The PDK used here is IHP SG13G2 with a modified .lib file: the timing, capacitance and power values were changed, while the .lef, .gds and wire RC files are unchanged. All results below are for the modified .lib, and differ from what the original PDK gives.

===== config.mk =====
export PLATFORM = ihp-sg13g2
export DESIGN_NAME = sram_read_arbiter
export DESIGN_NICKNAME = d
export VERILOG_FILES = /design/src/rtl/sram_read_arbiter.sv
export SDC_FILE = /design/constraint.sdc
export NUM_CORES = 1
export LEC_CHECK = 0
export ABC_AREA = 1
export BUFFER_PORTS_ARGS = -buffer_cell sg13g2_buf_4
export CAP_MARGIN = 0
export CORE_AREA = 25 25 88 91
export CTS_BUF_LIST = sg13g2_buf_8
export CTS_CLUSTER_SIZE = 6
export DETAILED_ROUTE_END_ITERATION = 8
export DIE_AREA = 0 0 113 116
export LIB_FILES = /design/modified/sg13g2_stdcell_typ_1p20V_25C.lib
export SLEW_MARGIN = 20
export SYNTH_ARGS = -nofsm -noshare
export SYNTH_HDL_FRONTEND = slang
export SYNTH_SLANG_ARGS = --single-unit

===== constraint.sdc =====
create_clock -name clk -period 2 [get_ports clk]
set_input_delay 0.3 -clock clk [delete_from_list [all_inputs] [get_ports clk]]
set_output_delay 0.3 -clock clk [all_outputs]
set_load 0.01 [all_outputs]

===== src/rtl/sram_read_arbiter.sv =====
// -----------------------------------------------------------------------------
// sram_read_arbiter
//
// Round-robin arbiter that shares the single read port of a synchronous SRAM
// between NUM_REQ requesters. Each cycle at most one requester is granted.
// The granted requester's address goes to the SRAM read port in that cycle.
// The read data comes back one cycle later, together with a one-hot valid
// strobe that identifies the requester that owns it. The SRAM write port is
// not handled by this block.
//
// Optional feature macro: SRAM_ARB_LOCK_EN
//   When it is defined, a requester that is granted while holding lock[i]=1
//   keeps exclusive ownership of the port for as long as it holds both req[i]
//   and lock[i]. When it is not defined, the lock port is accepted but ignored,
//   and no lock state is built.
//
// Ports:
//   clk       in   system clock, rising edge
//   n_rst     in   asynchronous active-low reset
//   req       in   [NUM_REQ]             per-requester read request
//   req_addr  in   [NUM_REQ*ADDR_WIDTH]  packed addresses, requester i at
//                                        [i*ADDR_WIDTH +: ADDR_WIDTH]
//   lock      in   [NUM_REQ]             per-requester burst lock
//   gnt       out  [NUM_REQ]             one-hot grant, combinational
//   rvalid    out  [NUM_REQ]             one-hot read-data valid, registered
//   rdat_out  out  [DATA_WIDTH]          read data, shared by all requesters
//   ren       out                        SRAM read enable
//   addr      out  [ADDR_WIDTH]          SRAM read address
//   rdat      in   [DATA_WIDTH]          SRAM read data, one cycle after ren
// -----------------------------------------------------------------------------
module sram_read_arbiter #(
  parameter int NUM_REQ    = 3,
  parameter int ADDR_WIDTH = 8,
  parameter int DATA_WIDTH = 8
) (
  input  logic                          clk,
  input  logic                          n_rst,
  input  logic [NUM_REQ-1:0]            req,
  input  logic [NUM_REQ*ADDR_WIDTH-1:0] req_addr,
  input  logic [NUM_REQ-1:0]            lock,
  output logic [NUM_REQ-1:0]            gnt,
  output logic [NUM_REQ-1:0]            rvalid,
  output logic [DATA_WIDTH-1:0]         rdat_out,
  output logic                          ren,
  output logic [ADDR_WIDTH-1:0]         addr,
  input  logic [DATA_WIDTH-1:0]         rdat
);

  localparam int PTR_W = (NUM_REQ > 1) ? $clog2(NUM_REQ) : 1;

  logic [PTR_W-1:0] ptr;      // requester that has priority this cycle
  logic             any_gnt;  // a transfer is issued this cycle
  logic [PTR_W-1:0] gnt_idx;  // index of the granted requester
  logic             lk_hold;  // a lock owner keeps the port this cycle

`ifdef SRAM_ARB_LOCK_EN
  logic             lk_act;
  logic [PTR_W-1:0] lk_own;

  // The lock holds only while its owner still asserts both req and lock. In
  // the first cycle either one is low, normal arbitration takes over.
  assign lk_hold = lk_act & req[lk_own] & lock[lk_own];
`else
  logic unused_lock;
  assign unused_lock = ^lock;
  assign lk_hold     = 1'b0;
`endif

  // Round-robin scan that starts at ptr and wraps modulo NUM_REQ.
  // NOTE: every signal assigned in an always_comb block gets a default value
  // first. That way no path leaves it unassigned and no latch is inferred.
  always_comb begin
    int idx;
    any_gnt = 1'b0;
    gnt_idx = '0;
    idx     = 0;
    for (int k = 0; k < NUM_REQ; k++) begin
      idx = (int'(ptr) + k) % NUM_REQ;
      if (!any_gnt && req[idx]) begin
        any_gnt = 1'b1;
        gnt_idx = PTR_W'(idx);
      end
    end
`ifdef SRAM_ARB_LOCK_EN
    if (lk_hold) begin
      any_gnt = 1'b1;
      gnt_idx = lk_own;
    end
`endif
    // Grant outputs stay low while reset is asserted, whatever req does.
    if (!n_rst) begin
      any_gnt = 1'b0;
    end
  end

  always_comb begin
    gnt = '0;
    if (any_gnt) begin
      gnt[gnt_idx] = 1'b1;
    end
  end

  assign ren      = any_gnt;
  assign addr     = any_gnt ? req_addr[gnt_idx*ADDR_WIDTH +: ADDR_WIDTH] : '0;
  assign rdat_out = rdat;

  // NOTE: sequential state uses non-blocking assignments only. All flops
  // then sample their inputs from the same edge, and the result does not
  // depend on the order in which the simulator evaluates the blocks.
  always_ff @(posedge clk or negedge n_rst) begin
    if (!n_rst) begin
      ptr    <= '0;
      rvalid <= '0;
    end else begin
      rvalid <= gnt;
      // A grant that continues a lock does not move ptr. The grant that
      // starts the lock already set ptr to lk_own+1.
      if (any_gnt && !lk_hold) begin
        ptr <= (gnt_idx == PTR_W'(NUM_REQ - 1)) ? '0 : gnt_idx + 1'b1;
      end
    end
  end

`ifdef SRAM_ARB_LOCK_EN
  // Lock ownership follows every transfer. A locked grant keeps the lock
  // alive. A grant without lock, or no grant at all, releases it.
  always_ff @(posedge clk or negedge n_rst) begin
    if (!n_rst) begin
      lk_act <= 1'b0;
      lk_own <= '0;
    end else begin
      lk_act <= any_gnt & lock[gnt_idx];
      if (any_gnt && lock[gnt_idx]) begin
        lk_own <= gnt_idx;
      end
    end
  end
`endif

endmodule


===== ihp-sg13g2_excerpts/config.mk =====
# Excerpt of ihp-sg13g2/config.mk
# A value set with ?= is a default, which the design's own settings replace.
export DONT_USE_CELLS += \
sg13g2_lgcp_1 \
sg13g2_sighold \
sg13g2_slgcp_1 \
sg13g2_dfrbp_2
export IO_PLACER_V ?= Metal2
export IO_PLACER_H ?= Metal3
export MIN_ROUTING_LAYER    ?= Metal2
export MAX_ROUTING_LAYER    ?= Metal5

===== ihp-sg13g2_excerpts/tech.lef =====
# Excerpt of ihp-sg13g2/lef/sg13g2_tech.lef
LAYER Metal2
  TYPE ROUTING ;
  DIRECTION VERTICAL ;
  PITCH 0.48 ;
  WIDTH 0.20 ;
END Metal2
LAYER Metal3
  TYPE ROUTING ;
  DIRECTION HORIZONTAL ;
  PITCH 0.42 ;
  WIDTH 0.20 ;
END Metal3
LAYER Metal4
  TYPE ROUTING ;
  DIRECTION VERTICAL ;
  PITCH 0.48 ;
  WIDTH 0.20 ;
END Metal4
LAYER Metal5
  TYPE ROUTING ;
  DIRECTION HORIZONTAL ;
  PITCH 0.42 ;
  WIDTH 0.20 ;
END Metal5
# Excerpt of ihp-sg13g2/lef/sg13g2_stdcell.lef
SITE CoreSite
  CLASS CORE ;
  SIZE 0.48 BY 3.78 ;
END CoreSite

===== ihp-sg13g2_excerpts/setRC.tcl =====
# Excerpt of ihp-sg13g2/setRC.tcl
# kohm/um and pF/um, for estimates until the routed wires are extracted.
set_layer_rc -layer Metal2 -resistance 2.53519E-03 -capacitance 1.69121E-04
set_layer_rc -layer Metal3 -resistance 1.54329E-03 -capacitance 1.82832E-04
set_layer_rc -layer Metal4 -resistance 6.31424E-04 -capacitance 1.66454E-04
set_layer_rc -layer Metal5 -resistance 6.84051E-04 -capacitance 8.57431E-05
set_wire_rc -signal -resistance 2.07259E-03 -capacitance 1.73072E-04
set_wire_rc -clock -resistance 2.48603E-03 -capacitance 1.44812E-04

===== ihp-sg13g2_excerpts/modified/cells.lib =====
/* Modified .lib (not the original IHP SG13G2 values) */
/* An excerpt, not the whole library; the values are the modified ones that the flow read. Cells:
   for some kinds of gate, the type with the most total area after synthesis (run 1). Some cells of
   the worst setup path after synthesis (run 1) are included. Some of that path's arcs have their
   delay table, with only the index points near the path's slews and loads. Further tables are
   examples, with their first few index points only. Everything else is left out. */
/* /design/modified/sg13g2_stdcell_typ_1p20V_25C.lib (modified) */
library (sg13g2_stdcell_typ_1p20V_25C) {
  delay_model : table_lookup;
  capacitive_load_unit (1,pf);
  leakage_power_unit : "1pW";
  time_unit : "1ns";
  voltage_unit : "1V";
  input_threshold_pct_fall : 50;
  input_threshold_pct_rise : 50;
  nom_voltage : 1.2;
  output_threshold_pct_fall : 50;
  output_threshold_pct_rise : 50;
  slew_lower_threshold_pct_fall : 20;
  slew_lower_threshold_pct_rise : 20;
  slew_upper_threshold_pct_fall : 80;
  slew_upper_threshold_pct_rise : 80;
  power_lut_template (POWER_7x7ds1) {
    variable_1 : input_transition_time;
    variable_2 : total_output_net_capacitance;
  }
  lu_table_template (TIMING_DELAY_7x7ds1) {
    variable_1 : input_net_transition;
    variable_2 : total_output_net_capacitance;
  }
  power_lut_template (passive_POWER_7x1ds1) {
    variable_1 : input_transition_time;
  }
  cell (sg13g2_buf_1) {
    area : 7.2576;
    cell_leakage_power : 123.555;
    pin (X) {
      direction : "output";
      function : "A";
    }
    pin (A) {
      direction : "input";
      capacitance : 0.00205968;
    }
  }
  cell (sg13g2_buf_4) {
    area : 14.5152;
    pin (X) {
      direction : "output";
      function : "A";
      timing () {
        related_pin : "A";
        timing_sense : positive_unate;
        timing_type : combinational;
        cell_fall (TIMING_DELAY_7x7ds1) {
          index_1 ("0.0186, 0.0966, 0.174");
          index_2 ("0.001, 0.0936, 0.156");
          values ( \
            "0.0999114, 0.202634, 0.259294", \
            "0.159752, 0.264088, 0.321", \
            "0.19924, 0.306914, 0.363774" \
          );
        }
      }
    }
    pin (A) {
      direction : "input";
      capacitance : 0.00336896;
    }
  }
  cell (sg13g2_dfrbpq_1) {
    area : 48.9888;
    cell_leakage_power : 1169.08;
    pin (Q) {
      direction : "output";
      function : "IQ";
      timing () {
        related_pin : "CLK";
        timing_sense : non_unate;
        timing_type : rising_edge;
        cell_rise (TIMING_DELAY_7x7ds1) {
          index_1 ("0.0186, 0.0966");
          index_2 ("0.001, 0.0234, 0.039");
          values ( \
            "0.257915, 0.365567, 0.437039", \
            "0.319907, 0.428508, 0.500171" \
          );
        }
      }
    }
    pin (CLK) {
      direction : "input";
      capacitance : 0.00279738;
      internal_power () {
        rise_power (passive_POWER_7x1ds1) {
          index_1 ("0.0186, 0.0966, 0.174");
          values ( \
            "0.00640714, 0.00618309, 0.0061984" \
          );
        }
      }
    }
    pin (D) {
      direction : "input";
      capacitance : 0.00143382;
    }
    pin (RESET_B) {
      direction : "input";
      capacitance : 0.00513753;
    }
    ff (IQ,IQN) {
      clear : "RESET_B'";
      clocked_on : "CLK";
      next_state : "D";
    }
  }
  cell (sg13g2_inv_1) {
    area : 5.4432;
    cell_leakage_power : 71.8236;
    pin (Y) {
      direction : "output";
      function : "!(A)";
      internal_power () {
        related_pin : "A";
        rise_power (POWER_7x7ds1) {
          index_1 ("0.0186, 0.0966");
          index_2 ("0.001, 0.0234");
          values ( \
            "0.000926206, 0.00119104", \
            "0.000925931, 0.00104362" \
          );
        }
      }
    }
    pin (A) {
      direction : "input";
      capacitance : 0.00272408;
    }
  }
  cell (sg13g2_inv_2) {
    area : 7.2576;
    pin (Y) {
      direction : "output";
      function : "!(A)";
      timing () {
        related_pin : "A";
        timing_sense : negative_unate;
        timing_type : combinational;
        cell_fall (TIMING_DELAY_7x7ds1) {
          index_1 ("0.174, 0.3294");
          index_2 ("0.001, 0.0468");
          values ( \
            "0.0665914, 0.234344", \
            "0.0835958, 0.312908" \
          );
        }
      }
    }
    pin (A) {
      direction : "input";
      capacitance : 0.00539114;
    }
  }
  cell (sg13g2_nand2_1) {
    area : 7.2576;
    cell_leakage_power : 113.744;
    pin (Y) {
      direction : "output";
      function : "!(A*B)";
      timing () {
        related_pin : "A";
        timing_sense : negative_unate;
        timing_type : combinational;
        cell_rise (TIMING_DELAY_7x7ds1) {
          index_1 ("0.0186, 0.0966, 0.174");
          index_2 ("0.001, 0.0234");
          values ( \
            "0.040438, 0.154611", \
            "0.077796, 0.230533", \
            "0.0964392, 0.290688" \
          );
        }
      }
    }
    pin (A) {
      direction : "input";
      capacitance : 0.00303023;
    }
    pin (B) {
      direction : "input";
      capacitance : 0.00312703;
    }
  }
  cell (sg13g2_nor2b_2) {
    area : 12.7008;
    pin (Y) {
      direction : "output";
      function : "!(A+!B_N)";
      timing () {
        related_pin : "A";
        timing_sense : negative_unate;
        timing_type : combinational;
        cell_rise (TIMING_DELAY_7x7ds1) {
          index_1 ("0.0186, 0.0966");
          index_2 ("0.001, 0.0468");
          values ( \
            "0.0402457, 0.218663", \
            "0.0672099, 0.264938" \
          );
        }
      }
    }
    pin (A) {
      direction : "input";
      capacitance : 0.00391344;
    }
    pin (B_N) {
      direction : "input";
      capacitance : 0.00184952;
    }
  }
  cell (sg13g2_nor3_1) {
    area : 9.072;
    cell_leakage_power : 214.89;
    pin (Y) {
      direction : "output";
      function : "!(A+B+C)";
      internal_power () {
        related_pin : "C";
        rise_power (POWER_7x7ds1) {
          index_1 ("0.0186, 0.0966, 0.174");
          index_2 ("0.001, 0.0234");
          values ( \
            "0.00303792, 0.00337209", \
            "0.00289986, 0.00315269", \
            "0.0030203, 0.00309566" \
          );
        }
      }
    }
    pin (A) {
      direction : "input";
      capacitance : 0.00207758;
    }
    pin (B) {
      direction : "input";
      capacitance : 0.00208536;
    }
    pin (C) {
      direction : "input";
      capacitance : 0.00200014;
    }
  }
  cell (sg13g2_o21ai_1) {
    area : 9.072;
    cell_leakage_power : 262.145;
    pin (Y) {
      direction : "output";
      function : "!((A1+A2)*B1)";
      timing () {
        related_pin : "A2";
        timing_sense : negative_unate;
        timing_type : combinational;
        cell_rise (TIMING_DELAY_7x7ds1) {
          index_1 ("0.0186, 0.0966");
          index_2 ("0.001, 0.0234");
          values ( \
            "0.0713502, 0.263964", \
            "0.107235, 0.30743" \
          );
        }
      }
    }
    pin (A1) {
      direction : "input";
      capacitance : 0.0034727;
    }
    pin (A2) {
      direction : "input";
      capacitance : 0.00344082;
    }
    pin (B1) {
      direction : "input";
      capacitance : 0.00330592;
    }
  }
  cell (sg13g2_xnor2_1) {
    area : 14.5152;
    cell_leakage_power : 467.441;
    pin (Y) {
      direction : "output";
      function : "!(A^B)";
      timing () {
        related_pin : "A";
        timing_sense : non_unate;
        timing_type : combinational;
        cell_rise (TIMING_DELAY_7x7ds1) {
          index_1 ("0.0186, 0.0966, 0.174");
          index_2 ("0.001, 0.0234");
          values ( \
            "0.0549401, 0.188279", \
            "0.0827572, 0.220769", \
            "0.100038, 0.248831" \
          );
        }
      }
    }
    pin (A) {
      direction : "input";
      capacitance : 0.00444121;
    }
    pin (B) {
      direction : "input";
      capacitance : 0.00401976;
    }
  }
}

The following results are with the modified .lib, not the original.
* Cells and area after synthesis (run 1), for the excerpt's cell types
** Instances and area
- dfrbpq_1 :: number 5, area 244.9 µm²
- nor3_1 :: number 23, area 208.7 µm²
- inv_1 :: number 30, area 163.3 µm²
- nor2b_2 :: number 5, area 63.5 µm²
- o21ai_1 :: number 7, area 63.5 µm²
- buf_1 :: number 8, area 58.1 µm²
- nand2_1 :: number 8, area 58.1 µm²
- buf_4 :: number 1, area 14.5 µm²
- inv_2 :: number 2, area 14.5 µm²
- xnor2_1 :: number 1, area 14.5 µm²
- types not in the excerpt (5) :: number 30, area 328.4 µm²
- all cells :: number 120, area 1232.0 µm²

* Slew, load and delay along the worst setup path after synthesis (run 1)
Ideal clock, no wire load.
** Start of the path
- Path type :: reg2out
- Clock arrival at the launching flip-flop :: 0.0000 ns
** Arc by arc
- dfrbpq_1 :: pins CLK->Q, edge in and out rise->rise, input slew 0.0000 ns, load 0.0259 pF, cell delay 0.3618 ns
- inv_2 :: pins A->Y, edge in and out rise->fall, input slew 0.1864 ns, load 0.0079 pF, cell delay 0.0941 ns
- nor3_2 :: pins B->Y, edge in and out fall->rise, input slew 0.0688 ns, load 0.0088 pF, cell delay 0.1516 ns
- nor3_2 :: pins A->Y, edge in and out rise->fall, input slew 0.1263 ns, load 0.0062 pF, cell delay 0.0949 ns
- o21ai_1 :: pins A2->Y, edge in and out fall->rise, input slew 0.0597 ns, load 0.0185 pF, cell delay 0.2441 ns
- nor2_2 :: pins A->Y, edge in and out rise->fall, input slew 0.2644 ns, load 0.0059 pF, cell delay 0.1170 ns
- buf_4 :: pins A->X, edge in and out fall->fall, input slew 0.0800 ns, load 0.0325 pF, cell delay 0.1824 ns
- nor2b_2 :: pins A->Y, edge in and out fall->rise, input slew 0.0656 ns, load 0.0021 pF, cell delay 0.0609 ns
- nor2_1 :: pins B->Y, edge in and out rise->fall, input slew 0.0474 ns, load 0.0032 pF, cell delay 0.0470 ns
- o21ai_1 :: pins A2->Y, edge in and out fall->rise, input slew 0.0499 ns, load 0.0100 pF, cell delay 0.1644 ns
** End of the path
- Data arrival time :: 1.5183 ns
- Required time :: 1.7000 ns
- Setup slack :: 0.1817 ns

The following results are with the modified .lib, not the original.
==> flow_results.xml, run 1 <==
<?xml version="1.0" encoding="UTF-8"?>
<metrics>
  <group name="run_status">
    <metric name="status" unit="">finished, violations left</metric>
    <metric name="violations" unit="">negative setup slack</metric>
  </group>
  <group name="die">
    <metric name="die_y" unit="um">116</metric>
    <metric name="start_util" unit="%">30.7</metric>
    <metric name="die_area" unit="sq mm">0.0131</metric>
    <metric name="top_level_ports" unit="">63</metric>
    <metric name="core_area" unit="sq mm">0.00401</metric>
    <metric name="floorplan.tapcells" unit="">0</metric>
    <metric name="rows" unit="">17</metric>
    <metric name="floorplan.die.width" unit="um">113</metric>
  </group>
  <group name="global_route">
    <metric name="grt_pass1_wl" unit="um">5990</metric>
    <metric name="grt_antenna_before_repair" unit="">0</metric>
    <metric name="global_route.overflow_total" unit="">0</metric>
    <metric name="grt_pass1_vias" unit="">921</metric>
    <metric name="grt_start_max_net_pins" unit="">9</metric>
    <metric name="grtUsageTotal" unit="%">4.13</metric>
  </group>
  <group name="logic_synthesis">
    <metric name="yosysMostFrequentCell" unit="">inv_1</metric>
    <metric name="synth_cell_types" unit="">15</metric>
    <metric name="synth_area_leader_cell" unit="">dfrbpq_1</metric>
    <metric name="synth_sequential_area_ratio" unit="%">19.9</metric>
    <metric name="yosysTopAreaCellShare" unit="%">19.9</metric>
    <metric name="synth-main-ff-cell" unit="">dfrbpq_1</metric>
    <metric name="syn_inst" unit="">120</metric>
    <metric name="synth.top_cells.by_count" unit="">inv_1, nor3_1, nor2_1</metric>
    <metric name="syn-num-nets" unit="">160</metric>
    <metric name="synth-seq-cells" unit="">5</metric>
    <metric name="top_area_cells_in_the_synthesized_netlist" unit="">dfrbpq_1, nor3_1, inv_1</metric>
    <metric name="syn_avg_cell_area" unit="sq um">10.3</metric>
    <metric name="synthesis.area" unit="sq mm">0.00123</metric>
    <metric name="yosysWarnings" unit="">1</metric>
  </group>
  <group name="detailed_routing">
    <metric name="antenna_violating_nets_post_route" unit="">0</metric>
    <metric name="via_per_inst" unit="">4.83</metric>
    <metric name="first_iter_violations" unit="">65</metric>
    <metric name="route.detailed.drc" unit="">0</metric>
    <metric name="routed_len_inst" unit="um">21.2</metric>
    <metric name="num_vias" unit="">904</metric>
    <metric name="routed_wirelength" unit="um">3970</metric>
    <metric name="detail_route.first_pass.iterations" unit="">4</metric>
  </group>
  <group name="power_and_ir_drop">
    <metric name="vdd.ir_drop.worst" unit="mV">2.41</metric>
    <metric name="power.leakage" unit="nW">194</metric>
    <metric name="cell_pwr_density" unit="mW/mm^2">423</metric>
    <metric name="power.total" unit="mW">0.937</metric>
  </group>
  <group name="run">
    <metric name="max-cap-violations" unit="">0</metric>
  </group>
  <group name="timing">
    <metric name="achievable-frequency" unit="MHz">443</metric>
    <metric name="timing.final.crit_share" unit="%">113</metric>
    <metric name="finalSetupViolations" unit="">11</metric>
    <metric name="drv_fanout" unit="">0</metric>
    <metric name="pin_slew_with_the_least_headroom_to_its_limit" unit="ps">271</metric>
    <metric name="final_period_minus_worst_setup_slack" unit="ps">2260</metric>
    <metric name="fin_worst_skew" unit="ps">1.13</metric>
    <metric name="finalHoldViolations" unit="">0</metric>
    <metric name="rsz0062_at_grt" unit="">yes</metric>
    <metric name="final.hold.worst_slack" unit="ps">436</metric>
    <metric name="timing.max_slew.rel_slack" unit="%">89.2</metric>
    <metric name="finalWorstSetupSlack" unit="ps">-256</metric>
    <metric name="finalMaxSlewViolations" unit="">0</metric>
  </group>
  <group name="clock_network">
    <metric name="number_of_h_tree_branching_levels" unit="">1</metric>
    <metric name="cts.sinks" unit="">5</metric>
    <metric name="cts_hold_fix_bufs" unit="">0</metric>
    <metric name="numCtsBuffers" unit="">3</metric>
    <metric name="clock_latency" unit="ps">200</metric>
    <metric name="clock_tree_from_tritoncts" unit="">done</metric>
    <metric name="path_clk_slew" unit="ps">30</metric>
    <metric name="clock_path_buffers" unit="">2</metric>
    <metric name="clockRootBuffer" unit="">buf_8</metric>
  </group>
  <group name="layout">
    <metric name="final_util" unit="%">55.2</metric>
    <metric name="register_area" unit="sq um">249</metric>
    <metric name="layout-area-overhead-vs-synth" unit="%">79.7</metric>
    <metric name="multiInputGateArea" unit="sq um">802</metric>
    <metric name="insertedDiodeCount" unit="">0</metric>
    <metric name="num-nets-final" unit="">228</metric>
    <metric name="share_of_final_layout_standard_cells_stronger_than_drive_strength_1" unit="%">50.3</metric>
    <metric name="nFillCells" unit="">246</metric>
  </group>
  <group name="worst_setup_path">
    <metric name="path_max_fanout" unit="">7</metric>
    <metric name="ff2ff_setup_slack" unit="ps">120</metric>
    <metric name="timing.critical_path.from_type" unit="">register</metric>
    <metric name="max_stage_delay" unit="ps">370</metric>
    <metric name="crit_path_cell_trace" unit="">xor2_1, nor2_2, nor3_2, nand2_1, nor2_2, buf_2, nor3_1, nor3_2, nor2b_2, inv_1, buf_4</metric>
    <metric name="timing.critical_path.to_type" unit="">output pin</metric>
    <metric name="crit_arrival" unit="ps">1960</metric>
    <metric name="critical_path_required" unit="ps">1700</metric>
    <metric name="cpMaxStageDelayCell" unit="">dfrbpq_2</metric>
    <metric name="worst-setup-path-type" unit="">register to output pin</metric>
  </group>
  <group name="hold_path">
    <metric name="hold_path_class" unit="">input pin to async pin</metric>
  </group>
  <group name="placement">
    <metric name="gpl.final_weighted_congestion" unit="">0.554</metric>
    <metric name="dp.final_hpwl" unit="um">3330</metric>
    <metric name="port_buffers" unit="">43</metric>
  </group>
</metrics>
[power breakdown]
group / switching, mW / internal, mW
Sequential: 0.0252 / 0.113
Combinational: 0.357 / 0.325
Clock: 0.0316 / 0.0852
[layout by cell type (no fill, tap or decap)]
master    instances
buf_4            39
inv_1            25
buf_1            24
nor3_1           17
nor3_2           14
nor2_2           12
nor2_1            8
buf_8             8
inv_2             7
o21ai_1           7
nand2_1           6
nor2b_2           5
buf_2             4
dfrbpq_1          3
nand2_2           2
dfrbpq_2          2
xnor2_1           1
xor2_1            1
inv_4             1
nor2b_1           1
[timing repair]
| item | CTS | global route |
|---|---|---|
| pin swaps | 6 | 7 |
| endpoints found under the setup margin | 11 | 12 |
| gates resized for setup | 8 | 19 |
| hold endpoints to repair | 0 | 0 |
| setup buffers | 4 | 7 |
[through the flow]
step	cell area, sq um	setup TNS [ps]	std cells	setup slack, ps
floorplan	1230	0	120	182
global route	2210	-4340	187	-458
global placement	1940	-602	174	-85.2
finish	2210	-2220	187	-256
CTS	2090	-2210	182	-257
detailed placement	1940	-1070	174	-161
[cell type report]
class                           instances  share of cell area [%]
Multi-Input combinational cell         74                    36.2
Timing Repair Buffer                   72                    40.4
Clock inverter                          1                   0.246
Inverter                               32                    8.69
Clock buffer                            3                    3.20
Sequential cell                         5                    11.2
[flip-flops by register name, summed over array words and instances, names as in the netlist]
register	flops
ptr	2
rvalid	3
[worst max-delay path: cells and delay by family (launching register included)]
kind / cells / cell delay, ps
flip-flops: 1 / 370
XOR/XNOR: 1 / 180
AND/OR/NAND/NOR: 7 / 760
buffers and inverters: 3 / 450
[cell families (layout without fill, tap and decap cells)]
logic type / after synthesis / in the layout / synth area share [%]
compound gates: 7 / 7 / 5.15
simple gates: 65 / 65 / 52.3
xor+xnor: 2 / 2 / 2.36
buf+inv: 41 / 108 / 20.3
flops: 5 / 5 / 19.9
[final timing paths]
path	start	end	depth (start not counted)
max reg2reg	ptr[0]	rvalid[1]	10
min	n_rst	rvalid[2]	1
min in group clk	rdat[2]	rdat_out[2]	0
max	ptr[0]	addr[1]	11
max in group asynchronous	n_rst	rvalid[1]	1
min reg2reg	ptr[1]	ptr[1]	3
[routing by layer]
layer | global-route usage (%) | vias up | wire length, um
Metal1 | - | 497 | -
Metal2 | 10.1 | 393 | 2070
Metal4 | 0.0352 | 0 | 37
Metal5 | 0 | - | 0
Metal3 | 6.69 | 14 | 1860
Note: power is estimated with default switching activity, not from simulation.
==> run 2: changes to the inputs <==
--- a/config.mk
+++ b/config.mk
@@ -14,6 +14,8 @@
 export DETAILED_ROUTE_END_ITERATION = 8
 export DIE_AREA = 0 0 113 116
 export LIB_FILES = /design/modified/sg13g2_stdcell_typ_1p20V_25C.lib
+export PLACE_DENSITY = 0.66
+export SKIP_CTS_REPAIR_TIMING = 1
 export SLEW_MARGIN = 20
 export SYNTH_ARGS = -nofsm -noshare
 export SYNTH_HDL_FRONTEND = slang
==> constraint.sdc (replaced) <==
create_clock -name clk -period 1.9 [get_ports clk]
set_input_delay 0.285 -clock clk [delete_from_list [all_inputs] [get_ports clk]]
set_output_delay 0.285 -clock clk [all_outputs]
set_load 0.01 [all_outputs]
The following results are with the modified .lib, not the original.
==> run 2 against run 1 <==
The flow still finishes with violations (negative setup slack). Worst hold slack lost 14 ps. Combinational power grew 5.7%. First-iteration DRC count shrank 17%. Via count shrank 2.4%. Routed wire length shrank 1.3%. Clock skew grew 0.76 ps. Setup slack lost 110 ps. Critical endpoint is now addr[2]. Largest cell class unchanged. Largest power group unchanged.
==> flow_results.xml, run 2 (synthesized netlist as in run 1, its figures left out) <==
<?xml version="1.0" encoding="UTF-8"?>
<metrics>
  <group name="run_status">
    <metric name="status" unit="">finished, violations left</metric>
    <metric name="violations" unit="">negative setup slack</metric>
  </group>
  <group name="clock_network">
    <metric name="clock_latency" unit="ps">200</metric>
    <metric name="clock_path_buffers" unit="">2</metric>
    <metric name="numCtsBuffers" unit="">3</metric>
    <metric name="clock_tree_from_tritoncts" unit="">done</metric>
    <metric name="clockRootBuffer" unit="">buf_8</metric>
    <metric name="cts.sinks" unit="">5</metric>
    <metric name="number_of_h_tree_branching_levels" unit="">1</metric>
    <metric name="path_clk_slew" unit="ps">30</metric>
  </group>
  <group name="die">
    <metric name="floorplan.tapcells" unit="">0</metric>
    <metric name="die_y" unit="um">116</metric>
    <metric name="die_area" unit="sq mm">0.0131</metric>
    <metric name="rows" unit="">17</metric>
    <metric name="start_util" unit="%">30.7</metric>
    <metric name="top_level_ports" unit="">63</metric>
    <metric name="floorplan.die.width" unit="um">113</metric>
    <metric name="core_area" unit="sq mm">0.00401</metric>
  </group>
  <group name="placement">
    <metric name="port_buffers" unit="">43</metric>
    <metric name="dp.final_hpwl" unit="um">3370</metric>
    <metric name="dp.cells" unit="">173</metric>
    <metric name="gpl.final_weighted_congestion" unit="">0.546</metric>
  </group>
  <group name="power_and_ir_drop">
    <metric name="power.leakage" unit="nW">202</metric>
    <metric name="power.total" unit="mW">0.989</metric>
    <metric name="sw_ratio" unit="%">43.8</metric>
    <metric name="clock_network_fraction_of_total_power" unit="%">12.6</metric>
    <metric name="p_int" unit="mW">0.556</metric>
    <metric name="netSwitchingPower" unit="mW">0.433</metric>
    <metric name="share_seq_of_total_power" unit="%">14.5</metric>
    <metric name="proportion_of_power_drawn_by_combinational_gates" unit="%">72.9</metric>
    <metric name="vdd.ir_drop.worst" unit="mV">5.47</metric>
    <metric name="cell_pwr_density" unit="mW/mm^2">451</metric>
  </group>
  <group name="worst_setup_path">
    <metric name="crit_arrival" unit="ps">1980</metric>
    <metric name="critical_path_required" unit="ps">1620</metric>
    <metric name="worstRegToRegCells" unit="">10</metric>
    <metric name="path_max_fanout" unit="">6</metric>
    <metric name="timing.critical_path.from" unit="">ptr[0]</metric>
    <metric name="timing.critical_path.to_type" unit="">output pin</metric>
    <metric name="crit-reg2reg-launch" unit="">ptr[0]</metric>
    <metric name="worstReg2RegEnd" unit="">ptr[1]</metric>
    <metric name="ff2ff_setup_slack" unit="ps">10</metric>
    <metric name="timing.critical_path.from_type" unit="">register</metric>
    <metric name="worst-setup-path-type" unit="">register to output pin</metric>
  </group>
  <group name="timing">
    <metric name="timing.final.crit_share" unit="%">119</metric>
    <metric name="finalWorstSetupSlack" unit="ps">-369</metric>
    <metric name="timing.max_slew.rel_slack" unit="%">91.1</metric>
    <metric name="achievable-frequency" unit="MHz">441</metric>
    <metric name="final.hold.worst_slack" unit="ps">421</metric>
    <metric name="drv_fanout" unit="">0</metric>
    <metric name="pin_slew_with_the_least_headroom_to_its_limit" unit="ps">224</metric>
    <metric name="final_period_minus_worst_setup_slack" unit="ps">2270</metric>
    <metric name="rsz0062_at_grt" unit="">yes</metric>
    <metric name="finalSetupViolations" unit="">11</metric>
    <metric name="finalHoldViolations" unit="">0</metric>
    <metric name="fin_worst_skew" unit="ps">1.90</metric>
    <metric name="finalMaxSlewViolations" unit="">0</metric>
  </group>
  <group name="global_route">
    <metric name="grt_pass1_vias" unit="">895</metric>
    <metric name="grt_pass1_wl" unit="um">5750</metric>
    <metric name="global_route.overflow_total" unit="">0</metric>
    <metric name="grt_start_max_net_pins" unit="">9</metric>
    <metric name="grt_antenna_before_repair" unit="">0</metric>
    <metric name="grtUsageTotal" unit="%">4.02</metric>
  </group>
  <group name="layout">
    <metric name="biggestRegsByFlops" unit="">rvalid (3), ptr (2)</metric>
    <metric name="share_of_final_layout_standard_cells_stronger_than_drive_strength_1" unit="%">51.7</metric>
    <metric name="final_common_cell" unit="">buf_4</metric>
    <metric name="registers.top_by_ff_count" unit="">rvalid</metric>
    <metric name="insertedDiodeCount" unit="">0</metric>
    <metric name="final_std_cells_w_o_fill" unit="">180</metric>
    <metric name="layout-area-overhead-vs-synth" unit="%">77.8</metric>
    <metric name="num-nets-final" unit="">221</metric>
    <metric name="largest_register_ff_count" unit="">3</metric>
    <metric name="nFillCells" unit="">238</metric>
    <metric name="layout_common_cells" unit="">buf_4, inv_1, nor3_1, buf_1, nor3_2</metric>
  </group>
  <group name="detailed_routing">
    <metric name="detail_route.first_pass.iterations" unit="">4</metric>
    <metric name="via_per_inst" unit="">4.90</metric>
    <metric name="routed_wirelength" unit="um">3910</metric>
    <metric name="routed_len_inst" unit="um">21.7</metric>
    <metric name="first_iter_violations" unit="">54</metric>
    <metric name="num_vias" unit="">882</metric>
    <metric name="antenna_violating_nets_post_route" unit="">0</metric>
    <metric name="route.detailed.drc" unit="">0</metric>
  </group>
  <group name="run">
    <metric name="max-cap-violations" unit="">0</metric>
  </group>
  <group name="hold_path">
    <metric name="hold_path_class" unit="">input pin to async pin</metric>
  </group>
</metrics>
-- run 2: changes by cell type in the layout (fill, tap and decap cells not counted), sizes merged --
cell	previous run	this run
buf	75	68
-- run 2: stage by stage --
stage	setup WS (ps)	instance area, sq um	util [%]	TNS (ps)
after floorplan	96.7	1230	-	0
after global placement	-151	1940	48.5	-1250
after detailed placement	-267	1940	48.5	-1990
after CTS	-499	2020	50.4	-4570
after global routing	-526	2190	54.6	-5480
final	-369	2190	54.6	-3510
-- run 2: worst max-delay path by stage --
stage | endpoint | depth (start not counted)
after global routing | addr[2] | 10
after detailed placement | addr[3] | 12
after CTS | addr[3] | 12
after floorplan | addr[5] | 9
after global placement | addr[5] | 12
final | addr[2] | 10
-- run 2: final cells by class --
| type | count | area [sq um] | area share, % |
|---|---|---|---|
| repair buffers | 65 | 878 | 40.1 |
| multi-input cells | 74 | 795 | 36.3 |
| flip-flops and latches | 5 | 249 | 11.4 |
| inverters | 32 | 192 | 8.78 |
| clock buffers | 3 | 70.8 | 3.23 |
| clock inverters | 1 | 5.44 | 0.249 |
-- run 2: routing by layer --
metal / up-vias / GRT usage, % / wire [um]
Metal1: 486 / - / -
Metal2: 376 / 9.14 / 1920
Metal3: 20 / 7.05 / 1930
Metal4: 0 / 0.0352 / 58
Metal5: - / 0 / 0
-- run 2: critical path, stage by stage (launching register included) --
cell	delay (ps)
dfrbpq_2	360
inv_2	80
nor3_2	190
nor3_2	110
nand2_2	90
nor2_2	80
nor2_2	180
buf_2	220
o21ai_1	90
nor3_2	190
buf_8	190
-- run 2: power groups by stage --
stage               Sequential [mW]  Combinational, mW  Clock, mW
CTS                           0.140              0.604      0.126
global route                  0.149              0.801      0.133
floorplan                     0.143              0.318          0
detailed placement            0.141              0.601          0
finish                        0.144              0.720      0.125
global placement              0.138              0.585          0
==> run 3: changes to the inputs <==
--- a/config.mk
+++ b/config.mk
@@ -8,11 +8,12 @@
 export ABC_AREA = 1
 export BUFFER_PORTS_ARGS = -buffer_cell sg13g2_buf_4
 export CAP_MARGIN = 0
-export CORE_AREA = 25 25 88 91
+export CORE_AREA = 18 18 81 84
 export CTS_BUF_LIST = sg13g2_buf_8
 export CTS_CLUSTER_SIZE = 6
 export DETAILED_ROUTE_END_ITERATION = 8
-export DIE_AREA = 0 0 113 116
+export DIE_AREA = 0 0 99 102
+export HOLD_SLACK_MARGIN = 0.08
 export LIB_FILES = /design/modified/sg13g2_stdcell_typ_1p20V_25C.lib
 export PLACE_DENSITY = 0.66
 export SKIP_CTS_REPAIR_TIMING = 1
The following results are with the modified .lib, not the original.
==> run 3 against run 2 <==
The flow still finishes with violations (negative setup slack). Critical path depth rose by 1. Fmax rose by 2.7%. First-iteration DRC count fell by 28%. Die area fell by 23%. Clock skew fell by 1.1 ps. Via count fell by 0.79%. Clock-buffer cell count did not move. Sequential power barely moved. Utilization fell by 1.9 points. Combinational power fell by 9.9%. Routed wire length fell by 8.9%. Final cell count fell by 0.56%. Critical path type unchanged.
==> flow_results.xml, run 3 (synthesized netlist as in run 1, its figures left out) <==
<?xml version="1.0" encoding="UTF-8"?>
<metrics>
  <group name="run_status">
    <metric name="status" unit="">finished, violations left</metric>
    <metric name="violations" unit="">negative setup slack</metric>
  </group>
  <group name="detailed_routing">
    <metric name="num_vias" unit="">875</metric>
    <metric name="routed_wirelength" unit="um">3560</metric>
    <metric name="first_iter_violations" unit="">39</metric>
    <metric name="route.detailed.drc" unit="">0</metric>
    <metric name="via_per_inst" unit="">4.89</metric>
    <metric name="detail_route.first_pass.iterations" unit="">4</metric>
    <metric name="routed_len_inst" unit="um">19.9</metric>
    <metric name="antenna_violating_nets_post_route" unit="">0</metric>
  </group>
  <group name="worst_setup_path">
    <metric name="timing.critical_path.to_type" unit="">output pin</metric>
    <metric name="critical_path_required" unit="ps">1620</metric>
    <metric name="worstReg2RegEnd" unit="">ptr[0]</metric>
    <metric name="worst-setup-path-type" unit="">register to output pin</metric>
    <metric name="crit_path_cell_trace" unit="">xor2_1, nor2_1, nor3_2, nand2_1, nor2_2, nor2_2, buf_8, nor2b_2, nor2_1, o21ai_1, buf_4</metric>
    <metric name="crit-reg2reg-launch" unit="">ptr[0]</metric>
    <metric name="ff2ff_setup_slack" unit="ps">160</metric>
    <metric name="max_stage_delay" unit="ps">360</metric>
    <metric name="timing.critical_path.from_type" unit="">register</metric>
    <metric name="cpMaxStageDelayCell" unit="">dfrbpq_2</metric>
    <metric name="worstRegToRegCells" unit="">9</metric>
    <metric name="path_max_fanout" unit="">8</metric>
    <metric name="crit_arrival" unit="ps">1920</metric>
  </group>
  <group name="timing">
    <metric name="timing.final.crit_share" unit="%">116</metric>
    <metric name="finalSetupViolations" unit="">11</metric>
    <metric name="fin_worst_skew" unit="ps">0.799</metric>
    <metric name="finalWorstSetupSlack" unit="ps">-310</metric>
    <metric name="finalHoldViolations" unit="">0</metric>
    <metric name="pin_slew_with_the_least_headroom_to_its_limit" unit="ps">190</metric>
    <metric name="finalMaxSlewViolations" unit="">0</metric>
    <metric name="rsz0062_at_grt" unit="">yes</metric>
    <metric name="tns" unit="ps">-2720</metric>
    <metric name="drv_fanout" unit="">0</metric>
    <metric name="achievable-frequency" unit="MHz">453</metric>
    <metric name="final_period_minus_worst_setup_slack" unit="ps">2210</metric>
    <metric name="final.hold.worst_slack" unit="ps">422</metric>
    <metric name="timing.max_slew.rel_slack" unit="%">92.4</metric>
  </group>
  <group name="power_and_ir_drop">
    <metric name="p_int" unit="mW">0.517</metric>
    <metric name="clock_network_fraction_of_total_power" unit="%">13.2</metric>
    <metric name="power.leakage" unit="nW">206</metric>
    <metric name="vdd.ir_drop.worst" unit="mV">3.81</metric>
    <metric name="proportion_of_power_drawn_by_combinational_gates" unit="%">70.9</metric>
    <metric name="netSwitchingPower" unit="mW">0.398</metric>
    <metric name="cell_pwr_density" unit="mW/mm^2">433</metric>
    <metric name="share_seq_of_total_power" unit="%">15.8</metric>
    <metric name="sw_ratio" unit="%">43.5</metric>
  </group>
  <group name="layout">
    <metric name="largest_register_ff_count" unit="">3</metric>
    <metric name="share_of_final_layout_standard_cells_stronger_than_drive_strength_1" unit="%">49.2</metric>
    <metric name="layout-area-overhead-vs-synth" unit="%">71.7</metric>
    <metric name="registers.top_by_ff_count" unit="">rvalid</metric>
    <metric name="nFillCells" unit="">242</metric>
    <metric name="insertedDiodeCount" unit="">0</metric>
    <metric name="final_std_cells_w_o_fill" unit="">179</metric>
    <metric name="final_common_cell" unit="">buf_4</metric>
    <metric name="num-nets-final" unit="">220</metric>
    <metric name="layout_common_cells" unit="">buf_4, inv_1, nor3_1, buf_1, nor3_2</metric>
    <metric name="biggestRegsByFlops" unit="">rvalid (3), ptr (2)</metric>
  </group>
  <group name="placement">
    <metric name="dp.final_hpwl" unit="um">3100</metric>
    <metric name="port_buffers" unit="">43</metric>
    <metric name="gpl.final_weighted_congestion" unit="">0.560</metric>
    <metric name="dp.cells" unit="">174</metric>
    <metric name="dpl_worst_slack" unit="ps">-211</metric>
  </group>
  <group name="clock_network">
    <metric name="clockRootBuffer" unit="">buf_8</metric>
    <metric name="clock_tree_from_tritoncts" unit="">done</metric>
    <metric name="numCtsBuffers" unit="">3</metric>
    <metric name="clock_latency" unit="ps">190</metric>
    <metric name="cts.sinks" unit="">5</metric>
    <metric name="number_of_h_tree_branching_levels" unit="">1</metric>
    <metric name="clock_path_buffers" unit="">2</metric>
    <metric name="path_clk_slew" unit="ps">30</metric>
  </group>
  <group name="die">
    <metric name="core_area" unit="sq mm">0.00401</metric>
    <metric name="die_area" unit="sq mm">0.0101</metric>
    <metric name="rows" unit="">17</metric>
    <metric name="die_y" unit="um">102</metric>
    <metric name="start_util" unit="%">30.7</metric>
    <metric name="floorplan.die.width" unit="um">99</metric>
    <metric name="floorplan.tapcells" unit="">0</metric>
    <metric name="top_level_ports" unit="">63</metric>
  </group>
  <group name="global_route">
    <metric name="global_route.overflow_total" unit="">0</metric>
    <metric name="grt_pass1_vias" unit="">893</metric>
    <metric name="grt_antenna_before_repair" unit="">0</metric>
    <metric name="grtUsageTotal" unit="%">5.01</metric>
    <metric name="grt_pass1_wl" unit="um">5560</metric>
    <metric name="grt_start_max_net_pins" unit="">9</metric>
  </group>
  <group name="hold_path">
    <metric name="hold_path_class" unit="">input pin to async pin</metric>
  </group>
  <group name="run">
    <metric name="max-cap-violations" unit="">0</metric>
  </group>
</metrics>
[run 3: worst max-delay path by stage]
stage,startpoint,endpoint,slack [ps],cells after the start
3_3_place_gp,ptr[0],addr[5],-140,12
3_5_place_dp,ptr[0],addr[6],-210,10
4_1_cts,ptr[0],addr[6],-440,10
2_1_floorplan,ptr[0],addr[5],100,9
5_1_grt,ptr[0],addr[0],-510,13
6_report,ptr[0],addr[5],-310,11
[run 3: metal layers]
layer   routed length (um)  track usage [%]
Metal4                 107           0.0470
Metal5                   0                0
Metal2                1880             12.6
Metal3                1580             7.88
[run 3: layout make-up]
cell class                 count  area, sq um  area share, %
inverter                      32          185           8.75
timing repair buffer          64          818           38.7
clock buffer                   3         70.8           3.34
multi-input combinational     74          787           37.2
clock inverter                 1         5.44          0.257
sequential                     5          249           11.7
[run 3: worst max-delay path, delay by kind of cell, from the launching register on]
family                    cells  cell delay, ps
AOI/OAI and AO/OA             1             130
xor gates and xnor gates      1             150
buffers and inverters         2             390
DFF                           1             360
and+or+nand+nor               7             700
[run 3: power by group through the flow]
stage               Combinational [mW]  Clock [mW]  Sequential [mW]
finish                           0.649       0.121            0.145
global route                     0.724       0.129            0.149
CTS                              0.601       0.123            0.142
detailed placement               0.598           0            0.143
global placement                 0.590           0            0.141
floorplan                        0.318           0            0.143
[run 3: metrics by stage]
stage	utilization (%)	instance area (sq um)	power (mW)
3_3_place_gp	48.6	1950	0.731
3_5_place_dp	48.6	1950	0.741
4_1_cts	50.5	2020	0.866
6_report	52.8	2120	0.915
2_1_floorplan	-	1230	0.460
5_1_grt	52.8	2120	1.00
